`config.mk`:
```
export PLATFORM = asap7
export DESIGN_NAME = noise_voice
export DESIGN_NICKNAME = d
export VERILOG_FILES = /design/src/rtl/noise_voice.sv
export SDC_FILE = /design/constraint.sdc
export NUM_CORES = 1
export LEC_CHECK = 0
export CORE_UTILIZATION = 35
export CORNER = TC
export CTS_BUF_LIST = BUFx2_ASAP7_75t_R
export DETAILED_ROUTE_END_ITERATION = 12
export DONT_BUFFER_PORTS = 1
export GPL_ROUTABILITY_DRIVEN = 0
export PLACE_DENSITY_LB_ADDON = 0.05
export SETUP_SLACK_MARGIN = 40.0
export SLEW_MARGIN = 40
export SYNTH_ARGS = -nofsm -noshare
export SYNTH_HDL_FRONTEND = slang
export SYNTH_SLANG_ARGS = --single-unit
```
`constraint.sdc`:
```
# times in ps, capacitances in fF
create_clock -name clk -period 700 [get_ports clk]
set_clock_uncertainty 15 [all_clocks]
set_input_delay 35 -clock clk [delete_from_list [all_inputs] [get_ports clk]]
set_output_delay 35 -clock clk [all_outputs]
set_load 2 [all_outputs]
```
`src/rtl/noise_voice.sv`:
```
// rtl/noise_voice.sv - LFSR noise voice with pitch divider and decaying envelope (option: NOISE_RESEED_EN)
module noise_voice #(
    parameter int LFSR_W   = 15,
    parameter int PERIOD_W = 8,
    parameter int VOL_W    = 4,
    parameter int OUT_W    = 13
) (
    input  logic                clk,
    input  logic                rst_n,
    input  logic                sample_clk,
    input  logic                tick_clk,
    input  logic                song_clk,
    input  logic                note_trigger,
    input  logic [PERIOD_W-1:0] period,
    input  logic                short_mode,
    input  logic [VOL_W-1:0]    start_atten,
    input  logic [2:0]          decay_rate,
    output logic [OUT_W-1:0]    audio_out
);

    typedef enum logic {MUTE = 1'b0, ACTIVE = 1'b1} state_t;

    localparam logic [VOL_W-1:0] ATTEN_MAX = '1;

    logic [LFSR_W-1:0]   lfsr;
    logic [PERIOD_W-1:0] div_cnt;
    logic [VOL_W-1:0]    atten, atten_d;
    logic [2:0]          env_cnt, env_cnt_d, env_inc;
    state_t              state, state_d;
    logic                trigger, fb, step_en;
    logic [7:0]          shifted;

    assign trigger = note_trigger & tick_clk & song_clk;
    assign fb      = lfsr[0] ^ (short_mode ? lfsr[6] : lfsr[1]);
    // A trigger restarts the divider and suppresses a coincident step.
    assign step_en = sample_clk & ~trigger & (div_cnt == period);
    assign env_inc = env_cnt + 3'd1;
    assign shifted = lfsr[7:0] >> atten[VOL_W-1:1];

    always_ff @(posedge clk or negedge rst_n) begin
        if (!rst_n) begin
            lfsr    <= '1;
            div_cnt <= '0;
        end else begin
            if (trigger)
                div_cnt <= '0;
            else if (sample_clk)
                div_cnt <= (div_cnt == period) ? '0 : div_cnt + PERIOD_W'(1);
`ifdef NOISE_RESEED_EN
            if (trigger)
                lfsr <= '1;
            else if (step_en)
                lfsr <= {fb, lfsr[LFSR_W-1:1]};
`else
            if (step_en)
                lfsr <= {fb, lfsr[LFSR_W-1:1]};
`endif
        end
    end

    always_ff @(posedge clk or negedge rst_n) begin
        if (!rst_n) begin
            state   <= MUTE;
            atten   <= ATTEN_MAX;
            env_cnt <= '0;
        end else begin
            state   <= state_d;
            atten   <= atten_d;
            env_cnt <= env_cnt_d;
        end
    end

    always_comb begin
        state_d   = state;
        atten_d   = atten;
        env_cnt_d = env_cnt;
        if (trigger) begin
            atten_d   = start_atten;
            env_cnt_d = '0;
            state_d   = (start_atten == ATTEN_MAX) ? MUTE : ACTIVE;
        end else if (state == ACTIVE) begin
            if (decay_rate == 3'd0) begin
                env_cnt_d = '0;
            end else if (tick_clk) begin
                if (env_inc == decay_rate) begin
                    env_cnt_d = '0;
                    atten_d   = atten + VOL_W'(1);
                    if (atten_d == ATTEN_MAX)
                        state_d = MUTE;
                end else begin
                    env_cnt_d = env_inc;
                end
            end
        end
    end

    always_ff @(posedge clk or negedge rst_n) begin
        if (!rst_n)
            audio_out <= '0;
        else
            audio_out <= (atten == ATTEN_MAX) ? '0 : {{(OUT_W-8){1'b0}}, shifted};
    end

endmodule

```
==> flow_metrics.py, run 1 <==
metrics = {
    "drt": {
        "wl_m3_microns": 280,
        "drc_errors": 0,
        "routed-via-count": 2232,
        "first_iter_violations": 71,
        "wl_m4_microns": 50,
        "wl_m2_microns": 291,
        "drt_wl_total_microns": 643,
        "drt_pass1_iterations": 4,
        "drtAntennaViolNets": 0,
        "wl_per_cell_microns": 1.75,
        "via_per_inst": 6.07,
    },
    "placement": {
        "place_ws_ps": 403,
        "port_buffers": 0,
        "place_inst": 345,
        "hpwl_microns": 462,
        "dpl_cell_area_sq_um": 38.0,
    },
    "timing": {
        "layout_setup_ws_ps": 393,
        "hold_viol": 0,
        "setup_tns_ps": 0,
        "setup_viol": 0,
        "tightest_slew_ps": 169,
        "max_freq_mhz": 3250,
        "rsz0062_at_grt": "no",
        "period_share_pct": 43.9,
        "fin_crit_ps": 307,
        "slew_viol_final": 0,
        "slew_headroom_pct": 47.1,
    },
    "synth": {
        "ys_warn_count": 1,
        "ys_seq_area_share_pct": 41.4,
        "synth_ff_type": "DFFASRHQNx1",
        "yosys_register_bits": 39,
        "synth.distinct_cells": 40,
        "async_flop_share_pct": 100,
        "postSynthAreaPerCell_sq_um": 0.146,
        "netlist_instances": 245,
        "syn-cell-area_sq_um": 35.7,
    },
    "layout": {
        "areaGrowthSynthToFinish_pct": 11.2,
        "fin_cells": 368,
        "utilization_pct": 39.6,
        "antenna_cells": 0,
        "final_layout_size_suffix_gt1_share_pct": 31.3,
        "final_cell_area_sq_um": 39.7,
        "nNetsFinal": 315,
        "fillers": 512,
    },
    "floorplan": {
        "core_area_sq_um": 100,
        "die_w_microns": 12.1,
        "chipHeight_microns": 12.1,
        "initial_utilization_pct": 35.6,
        "dieArea_sq_um": 146,
        "row_count": 37,
        "io_pins": 35,
    },
    "run_status": {
        "outcome": "finished, final reports clean",
    },
    "clocking": {
        "h-tree-depth": 2,
        "cts_tree": "done",
        "clk-insertion-delay-late_ps": 53,
        "cts.sinks": 39,
        "numCtsBuffers": 5,
        "clk_pin_slew_ps": 37,
        "cts-resized-gates": 0,
        "cts_buffer_depth": 2,
        "clock-root-buffer": "BUFx2",
    },
    "global_routing": {
        "grt_max_degree": 40,
        "use_m4_pct": 2.22,
        "use_m3_pct": 9.43,
        "m2_usage_pct": 13.7,
        "grt-busiest-layer": "M2",
        "grt_usage_pct": 5.47,
        "gr-total-overflow": 0,
        "grt_pass1_wl_mm": 1.05,
        "grt_pass1_vias": 2163,
    },
    "pwr": {
        "p_sw_share_pct": 40.1,
        "combPwrFrac_pct": 43.9,
        "power_leakage_nw": 26.1,
        "p_int_mw": 0.165,
        "seq_power_share_pct": 44.5,
        "switchingPower_mw": 0.110,
        "clock_power_share_pct": 11.6,
        "ir_drop_mv": 2.01,
        "cellPowerDensity_mw_per_mm2": 6940,
    },
    "min_path": {
        "hp-class": "primary input to flop",
    },
    "setup_path": {
        "required_ps": 725,
        "path_max_fanout": 8,
        "setup.worst_path.class": "flop to flop",
        "worst_ep_arrival_time_ps": 333,
        "cp-start-kind": "flop",
        "endpoint_kind": "flop",
    },
    "flow_run": {
        "maxCapViolations": 0,
    },
}
==> cell usage in the layout, fill, tap and decap left out, types with 5 or more instances in the layout <==
cell         Yosys  layout
AND2x2          21      21
AND3x1           9       9
AO21x1          11      11
AO31x2           7       7
AOI21x1          8       8
BUFx2            9      21
DFFASRHQNx1     39      39
INVx1           28      28
NAND2x1         25      25
OA211x2          7       7
OA21x2          13      13
OR3x1            9       9
OR4x1            5       5
TIEHIx1          1      39
TIELOx1          1       5
==> stage by stage <==
step	total power, mW	hold slack, ps
floorplan	0.238	-6.67
CTS	0.278	1.21
global route	0.288	2.18
finish	0.275	4.60
detailed placement	0.243	-0.0683
global placement	0.243	-1.30
==> cell usage after synthesis (7+ instances only) <==
master / instances / area, sq um
AO31x2: 7 / 1.63
AND3x1: 9 / 0.787
INVx1: 28 / 1.22
DFFASRHQNx1: 39 / 14.8
NAND2x1: 25 / 2.19
AND2x2: 21 / 1.84
OA21x2: 13 / 1.33
OA211x2: 7 / 0.816
OR3x1: 9 / 0.787
AO21x1: 11 / 0.962
BUFx2: 9 / 0.656
AOI21x1: 8 / 0.933
==> logic make-up (layout without fill, tap and decap cells) <==
family          Yosys count  after routing  share of synthesized area (%)
buf+inv                  44             51                           8.13
flops                    39             39                           41.4
compound gates           58             58                           20.3
other cells               2             44                          0.245
simple gates             94             94                           26.3
xor+xnor                  8              8                           3.63
==> power groups by stage <==
| stage | registers (mW) | logic, mW | clock network (mW) |
|---|---|---|---|
| CTS | 0.123 | 0.122 | 0.0333 |
| global route | 0.126 | 0.127 | 0.0348 |
| floorplan | 0.108 | 0.129 | 0 |
| global placement | 0.125 | 0.118 | 0 |
| finish | 0.123 | 0.121 | 0.0319 |
| detailed placement | 0.125 | 0.118 | 0 |
==> flip-flops by register name (all words and copies together) (netlist names) <==
| name | cells |
|---|---|
| atten | 4 |
| audio_out | 8 |
| div_cnt | 8 |
| env_cnt | 3 |
| lfsr | 15 |
| state | 1 |
==> critical path, stage by stage, from the launching register on <==
cell and delay (ps):
DFFASRHQNx1 88, INVx1 33, AND4x1 41, OR3x1 46, AO21x1 26, OA211x2 26
BUFx2 18
==> area by class of cell <==
type | count | area, sq um | share of cell area, %
Multi-Input combinational cell | 160 | 17.9 | 45.2
Clock buffer | 7 | 0.510 | 1.29
Clock inverter | 1 | 0.0583 | 0.147
Inverter | 28 | 1.22 | 3.08
Tap cell | 74 | 2.16 | 5.44
Timing Repair Buffer | 15 | 1.11 | 2.79
Sequential cell | 39 | 14.8 | 37.2
Tie cell | 44 | 1.92 | 4.85
==> per-layer routing <==
metal	vias up	share of wire, %
M3	78	44
M4	18	7.8
M7	-	0
M2	1262	45
M5	0	3.1
M6	0	0
M1	874	-
==> repair_timing <==
action	in CTS	in global routing
hold buffers	12	3
setup buffers	0	0
hold endpoints to repair	49	20
==> path summary, 6_finish.rpt <==
path	from	to	slack [ps]	depth (start not counted)
min in group asynchronous	rst_n	div_cnt[0]$_DFFE_PN0P_	9	3
hold / removal	sample_clk	div_cnt[0]$_DFFE_PN0P_	5	3
max in group asynchronous	rst_n	env_cnt[1]$_DFFE_PN0P_	582	4
setup reg to reg	env_cnt[0]$_DFFE_PN0P_	atten[0]$_DFFE_PN1P_	393	6
setup / recovery	env_cnt[0]$_DFFE_PN0P_	atten[0]$_DFFE_PN1P_	393	6
hold reg to reg	lfsr[9]$_DFFE_PN1P_	lfsr[9]$_DFFE_PN1P_	40	1
No activity file was read; power rests on OpenSTA's default activity.
==> run 2: changes to the inputs <==
==> constraint.sdc (replaced) <==
# times in ps, capacitances in fF
create_clock -name clk -period 305 [get_ports clk]
set_clock_uncertainty 15 [all_clocks]
set_input_delay 15.25 -clock clk [delete_from_list [all_inputs] [get_ports clk]]
set_output_delay 15.25 -clock clk [all_outputs]
set_load 2 [all_outputs]
==> run 2 against run 1 <==
Against the previous run:
- design area increased by 12%
- sequential share of layout area is 4.0 points lower
- global-route usage rose by 0.34 points
- largest power group is now combinational logic
- critical path depth fell by 1
- total power increased to 2.6 times the previous value
- combinational power increased to 3.2 times the previous value
- first-iteration DRC count decreased by 45%
- highest routed layer unchanged
- flip-flop and latch count stayed put
- die area did not move
- core utilization increased by 4.7 points
- critical endpoint is now div_cnt[7]$_DFFE_PN0P_
==> flow_metrics.py, run 2 (synthesis results as in run 1) <==
metrics = {
    "layout": {
        "multi_input_area_sq_um": 18.7,
        "top_regs": "lfsr x15, audio_out x8, div_cnt x8",
        "fillers": 542,
        "ff_latch_area_sq_um": 14.8,
        "nNetsFinal": 365,
        "largest_reg_flops": 15,
        "antenna_cells": 0,
        "top_register": "lfsr",
        "final_layout_size_suffix_gt1_share_pct": 42.4,
        "layout_common_cells": "DFFASRHQNx1 (39), TIEHIx1 (39), BUFx2 (35)",
        "areaGrowthSynthToFinish_pct": 24.5,
        "utilization_pct": 44.3,
    },
    "pwr": {
        "combPwrFrac_pct": 54.4,
        "clock_power_share_pct": 10.4,
        "seq_power_share_pct": 35.3,
        "cellPowerDensity_mw_per_mm2": 16100,
        "switchingPower_mw": 0.280,
        "power_leakage_nw": 32.4,
        "ir_drop_mv": 4.35,
        "p_int_mw": 0.436,
        "p_sw_share_pct": 39.1,
        "power_mw": 0.717,
    },
    "placement": {
        "place_ws_ps": 22.1,
        "port_buffers": 0,
        "hpwl_microns": 464,
    },
    "timing": {
        "fin_crit_ps": 275,
        "setup_tns_ps": 0,
        "slew_viol_final": 0,
        "setup_viol": 0,
        "max_freq_mhz": 3640,
        "hold_viol": 0,
        "layout_setup_ws_ps": 30.0,
        "slew_headroom_pct": 52.4,
        "tightest_slew_ps": 152,
        "period_share_pct": 90.2,
        "rsz0062_at_grt": "yes",
    },
    "clocking": {
        "numCtsBuffers": 5,
        "clk-insertion-delay-late_ps": 55,
        "cts_tree": "done",
        "h-tree-depth": 2,
        "clock-root-buffer": "BUFx2",
        "cts_buffer_depth": 2,
        "clk_pin_slew_ps": 40,
        "cts.sinks": 39,
    },
    "flow_run": {
        "maxCapViolations": 0,
    },
    "min_path": {
        "hold_end": "atten[1]$_DFFE_PN1P_",
        "hp-start": "note_trigger",
        "worstHoldPathCells": 4,
        "hp-class": "primary input to flop",
    },
    "setup_path": {
        "reg2reg_from": "div_cnt[1]$_DFFE_PN0P_",
        "worst_ep_arrival_time_ps": 300,
        "endpoint_kind": "flop",
        "reg2reg_slack_ps": 30,
        "startpoint": "div_cnt[1]$_DFFE_PN0P_",
        "rr_worst_depth": 5,
        "path_max_fanout": 4,
        "setup.worst_path.class": "flop to flop",
        "reg2reg_to": "div_cnt[7]$_DFFE_PN0P_",
        "cp-start-kind": "flop",
        "crit_chain": "OR3x1, AO21x2, OR5x1, XOR2x2, AND2x4",
        "critPathMaxStageDelay_ps": 77,
        "crit_family": "simple AND/OR/NAND/NOR gates",
        "path_buf_inv": 0,
        "required_ps": 330,
        "slowest_stage": "DFFASRHQNx1",
    },
    "drt": {
        "via_per_inst": 6.05,
        "drtAntennaViolNets": 0,
        "drc_errors": 0,
        "first_iter_violations": 39,
        "drt_pass1_iterations": 2,
        "wl_per_cell_microns": 1.68,
        "wl_m3_microns": 314,
        "wl_m2_microns": 317,
        "wl_m4_microns": 49,
        "routed-via-count": 2527,
        "drt_wl_total_microns": 703,
    },
    "global_routing": {
        "grt_pass1_wl_mm": 1.11,
        "grt_pass1_vias": 2324,
        "grt_usage_pct": 5.81,
        "grt_max_degree": 27,
        "gr-total-overflow": 0,
    },
    "floorplan": {
        "row_count": 37,
        "io_pins": 35,
        "chipHeight_microns": 12.1,
        "die_w_microns": 12.1,
        "dieArea_sq_um": 146,
        "initial_utilization_pct": 35.6,
        "core_area_sq_um": 100,
    },
    "run_status": {
        "outcome": "finished, final reports clean",
    },
}
[run 2: cell count changes in the layout (fill, tap and decap cells not counted)]
cell	change
AND3x1	-1
INVx1	-1
BUFx3	+30
OR3x1	-1
INVx2	+2
OR3x2	+1
INVx3	+1
BUFx6f	+1
AND3x4	+4
NAND2x2	+1
NAND2x1	-1
BUFx2	+14
[run 2: what timing repair did]
item	in CTS	in global routing
hold buffers	29	1
hold endpoints to repair	60	1
pin swaps	10	15
resized for setup	1	6
endpoints found under the setup margin	29	31
cloned	1	2
setup buffers	8	18
[run 2: metrics by stage]
step,instances,hold WS [ps],cell area (sq um)
6_report,418,3.82,44.4
5_1_grt,418,0.685,44.4
4_1_cts,397,0.326,42.1
2_1_floorplan,287,-26.4,37.5
3_3_place_gp,351,-19.9,38.6
3_5_place_dp,351,-19.9,38.6
[run 2: final cells by class]
class | count | area share (%)
repair buffers | 62 | 11.4
clock inverters | 3 | 0.427
clock buffers | 5 | 0.820
inverters | 28 | 2.79
well taps | 74 | 4.86
tie cells | 44 | 4.33
flip-flops and latches | 39 | 33.3
multi-input cells | 163 | 42.2
[run 2: worst register-to-register path, stage by stage, from the launching register on]
cell	delay [ps]
DFFASRHQNx1	77
OR3x1	35
AO21x2	29
OR5x1	48
XOR2x2	38
AND2x4	18
[run 2: worst max path at each step]
stage | cells past startpoint | slack (ps) | end
2_1_floorplan | 6 | 33 | env_cnt[2]$_DFFE_PN0P_
5_1_grt | 5 | 21 | div_cnt[7]$_DFFE_PN0P_
6_report | 5 | 30 | div_cnt[7]$_DFFE_PN0P_
4_1_cts | 5 | 28 | div_cnt[7]$_DFFE_PN0P_
3_3_place_gp | 5 | 23 | env_cnt[1]$_DFFE_PN0P_
3_5_place_dp | 5 | 22 | atten[1]$_DFFE_PN1P_
[run 2: metal layers]
layer	part of all wire [%]	vias up	GRT usage [%]
M7	0	-	0
M6	0	0	0
M5	2.8	0	1.73
M4	7.0	18	2.11
M3	45	95	10.6
M2	45	1434	14.2
M1	-	980	-
[run 2: power groups by stage]
stage,sequential [mW],clock (mW),combinational [mW]
3_3_place_gp,0.270,0,0.300
5_1_grt,0.258,0.0800,0.410
6_report,0.253,0.0743,0.390
4_1_cts,0.260,0.0762,0.337
2_1_floorplan,0.249,0,0.296
3_5_place_dp,0.270,0,0.299
==> run 3: changes to the inputs <==
--- a/config.mk
+++ b/config.mk
@@ -7,7 +7,7 @@
 export LEC_CHECK = 0
 export CORE_UTILIZATION = 35
 export CORNER = TC
-export CTS_BUF_LIST = BUFx2_ASAP7_75t_R
+export CTS_BUF_LIST = BUFx4_ASAP7_75t_R BUFx8_ASAP7_75t_R
 export DETAILED_ROUTE_END_ITERATION = 12
 export DONT_BUFFER_PORTS = 1
 export GPL_ROUTABILITY_DRIVEN = 0
==> constraint.sdc (replaced) <==
# times in ps, capacitances in fF
create_clock -name clk -period 296 [get_ports clk]
set_clock_uncertainty 15 [all_clocks]
set_input_delay 14.8 -clock clk [delete_from_list [all_inputs] [get_ports clk]]
set_output_delay 14.8 -clock clk [all_outputs]
set_load 2 [all_outputs]
==> run 3 against run 2 <==
Against the previous run:
- flip-flop and latch count unchanged
- setup slack worse by 9.9 ps
- hold slack lost 1.7 ps
- die area stayed put
- count of clock-buffer cells in the layout up 2
- global-route usage up 0.26 points
- total power rose by 6.3%
- routed wire length up 2.3%
- first-iteration DRC count increased by 5.1%
- maximum frequency decreased by 0.34%
- cell count down 2.2%
- largest cell class unchanged
==> flow_metrics.py, run 3 (synthesis results as in run 1) <==
metrics = {
    "run_status": {
        "outcome": "finished, final reports clean",
    },
    "timing": {
        "setup_viol": 0,
        "slew_viol_final": 0,
        "period_share_pct": 93.2,
        "tightest_slew_ps": 148,
        "slew_headroom_pct": 53.9,
        "rsz0062_at_grt": "yes",
        "fin_crit_ps": 276,
        "whs_ps": 2.10,
        "setup_tns_ps": 0,
        "max_freq_mhz": 3620,
        "hold_viol": 0,
    },
    "setup_path": {
        "required_ps": 320,
        "reg2reg_slack_ps": 20,
        "reg2reg_from": "div_cnt[2]$_DFFE_PN0P_",
        "cp-start-kind": "flop",
        "rr_worst_depth": 5,
        "setup.worst_path.class": "flop to flop",
        "endpoint_kind": "flop",
        "cp-endpoint": "lfsr[11]$_DFFE_PN1P_",
        "startpoint": "div_cnt[2]$_DFFE_PN0P_",
        "reg2reg_to": "lfsr[11]$_DFFE_PN1P_",
        "path_max_fanout": 7,
        "worst_ep_arrival_time_ps": 300,
    },
    "layout": {
        "final_layout_size_suffix_gt1_share_pct": 42.7,
        "largest_reg_flops": 15,
        "top_register": "lfsr",
        "top_regs": "lfsr x15, audio_out x8, div_cnt x8",
        "antenna_cells": 0,
        "layout_common_cells": "DFFASRHQNx1 (39), TIEHIx1 (39), BUFx2 (28)",
        "areaGrowthSynthToFinish_pct": 25.1,
        "nNetsFinal": 356,
    },
    "floorplan": {
        "core_area_sq_um": 100,
        "chipHeight_microns": 12.1,
        "die_w_microns": 12.1,
        "dieArea_sq_um": 146,
        "initial_utilization_pct": 35.6,
        "io_pins": 35,
        "row_count": 37,
    },
    "global_routing": {
        "grt_pass1_vias": 2372,
        "gr-total-overflow": 0,
        "grt_pass1_wl_mm": 1.15,
        "grt_usage_pct": 6.07,
        "grt_max_degree": 25,
    },
    "pwr": {
        "switchingPower_mw": 0.292,
        "p_int_mw": 0.470,
        "seq_power_share_pct": 35.1,
        "clock_power_share_pct": 14.3,
        "combPwrFrac_pct": 50.6,
        "ir_drop_mv": 4.47,
        "p_sw_share_pct": 38.3,
        "cellPowerDensity_mw_per_mm2": 17100,
        "power_leakage_nw": 32.8,
    },
    "drt": {
        "wl_per_cell_microns": 1.76,
        "wl_m3_microns": 352,
        "first_iter_violations": 41,
        "wl_m2_microns": 291,
        "drc_errors": 0,
        "wl_m4_microns": 49,
        "via_per_inst": 6.00,
        "drt_pass1_iterations": 3,
        "routed-via-count": 2455,
        "drtAntennaViolNets": 0,
        "drt_wl_total_microns": 719,
    },
    "placement": {
        "hpwl_microns": 476,
        "port_buffers": 0,
    },
    "clocking": {
        "cts_buffer_depth": 2,
        "numCtsBuffers": 5,
        "clk_pin_slew_ps": 25,
        "clock-root-buffer": "BUFx4",
        "clk-insertion-delay-late_ps": 56,
        "cts_tree": "done",
        "cts.sinks": 39,
        "h-tree-depth": 2,
    },
    "flow_run": {
        "maxCapViolations": 0,
    },
    "min_path": {
        "hp-class": "primary input to flop",
    },
}
run 3: worst min-delay path by stage:
stage                  start                      to  slack [ps]  cells after the start
5_1_grt           sample_clk     lfsr[7]$_DFFE_PN1P_           2                      3
4_1_cts        decay_rate[2]         state$_DFF_PN0_           2                      3
3_5_place_dp           rst_n  div_cnt[3]$_DFFE_PN0P_         -20                      0
6_report       decay_rate[2]         state$_DFF_PN0_           2                      3
3_3_place_gp           rst_n  div_cnt[3]$_DFFE_PN0P_         -21                      0
2_1_floorplan          rst_n    atten[0]$_DFFE_PN1P_         -27                      0
run 3: routing by layer:
layer	up-vias	global-route usage (%)	part of all wire (%)
M7	-	0	0
M6	0	0	0
M5	0	1.59	3.6
M4	29	1.92	6.8
M3	101	12.2	49
M2	1363	13.9	40
M1	962	-	-
run 3: power groups by stage:
| stage | clock [mW] | combinational (mW) | sequential, mW |
|---|---|---|---|
| 2_1_floorplan | 0 | 0.306 | 0.261 |
| 3_3_place_gp | 0 | 0.321 | 0.276 |
| 3_5_place_dp | 0 | 0.321 | 0.276 |
| 4_1_cts | 0.112 | 0.368 | 0.267 |
| 5_1_grt | 0.116 | 0.407 | 0.271 |
| 6_report | 0.109 | 0.386 | 0.267 |
run 3: cell type report:
cell class / count / area, sq um
tie: 44 / 1.92
sequential: 39 / 14.8
inverter: 28 / 1.24
clock buffer: 7 / 0.860
timing repair buffer: 53 / 4.29
multi-input combinational: 163 / 19.3
fill: 533 / 55.7
clock inverter: 1 / 0.0875
tap: 74 / 2.16
run 3: metrics by stage:
step	instance area (sq um)	worst slack [ps]	utilization, %	cells	power [mW]
finish	44.7	20.1	44.5	409	0.762
global route	44.7	13.6	44.5	409	0.795
CTS	43.3	21.9	43.1	399	0.747
detailed placement	39.1	11.6	39.0	353	0.597
global placement	39.1	12.5	39.0	353	0.597
floorplan	37.9	24.2	-	287	0.567
run 3: worst max-delay path, cell delays in order, from the launching register on:
cell         delay (ps)
DFFASRHQNx1          74
AO222x2              54
NOR3x2               23
AND4x2               50
NAND2x2              23
AOI21x1              17
run 3: what timing repair did:
| action | in CTS | in global routing |
|---|---|---|
| cloned | 1 | 2 |
| pin swaps | 24 | 12 |
| hold endpoints to repair | 55 | 0 |
| setup endpoints to repair | 31 | 31 |
| setup buffers | 9 | 8 |
| hold buffers | 28 | 0 |
| resized for setup | 3 | 5 |
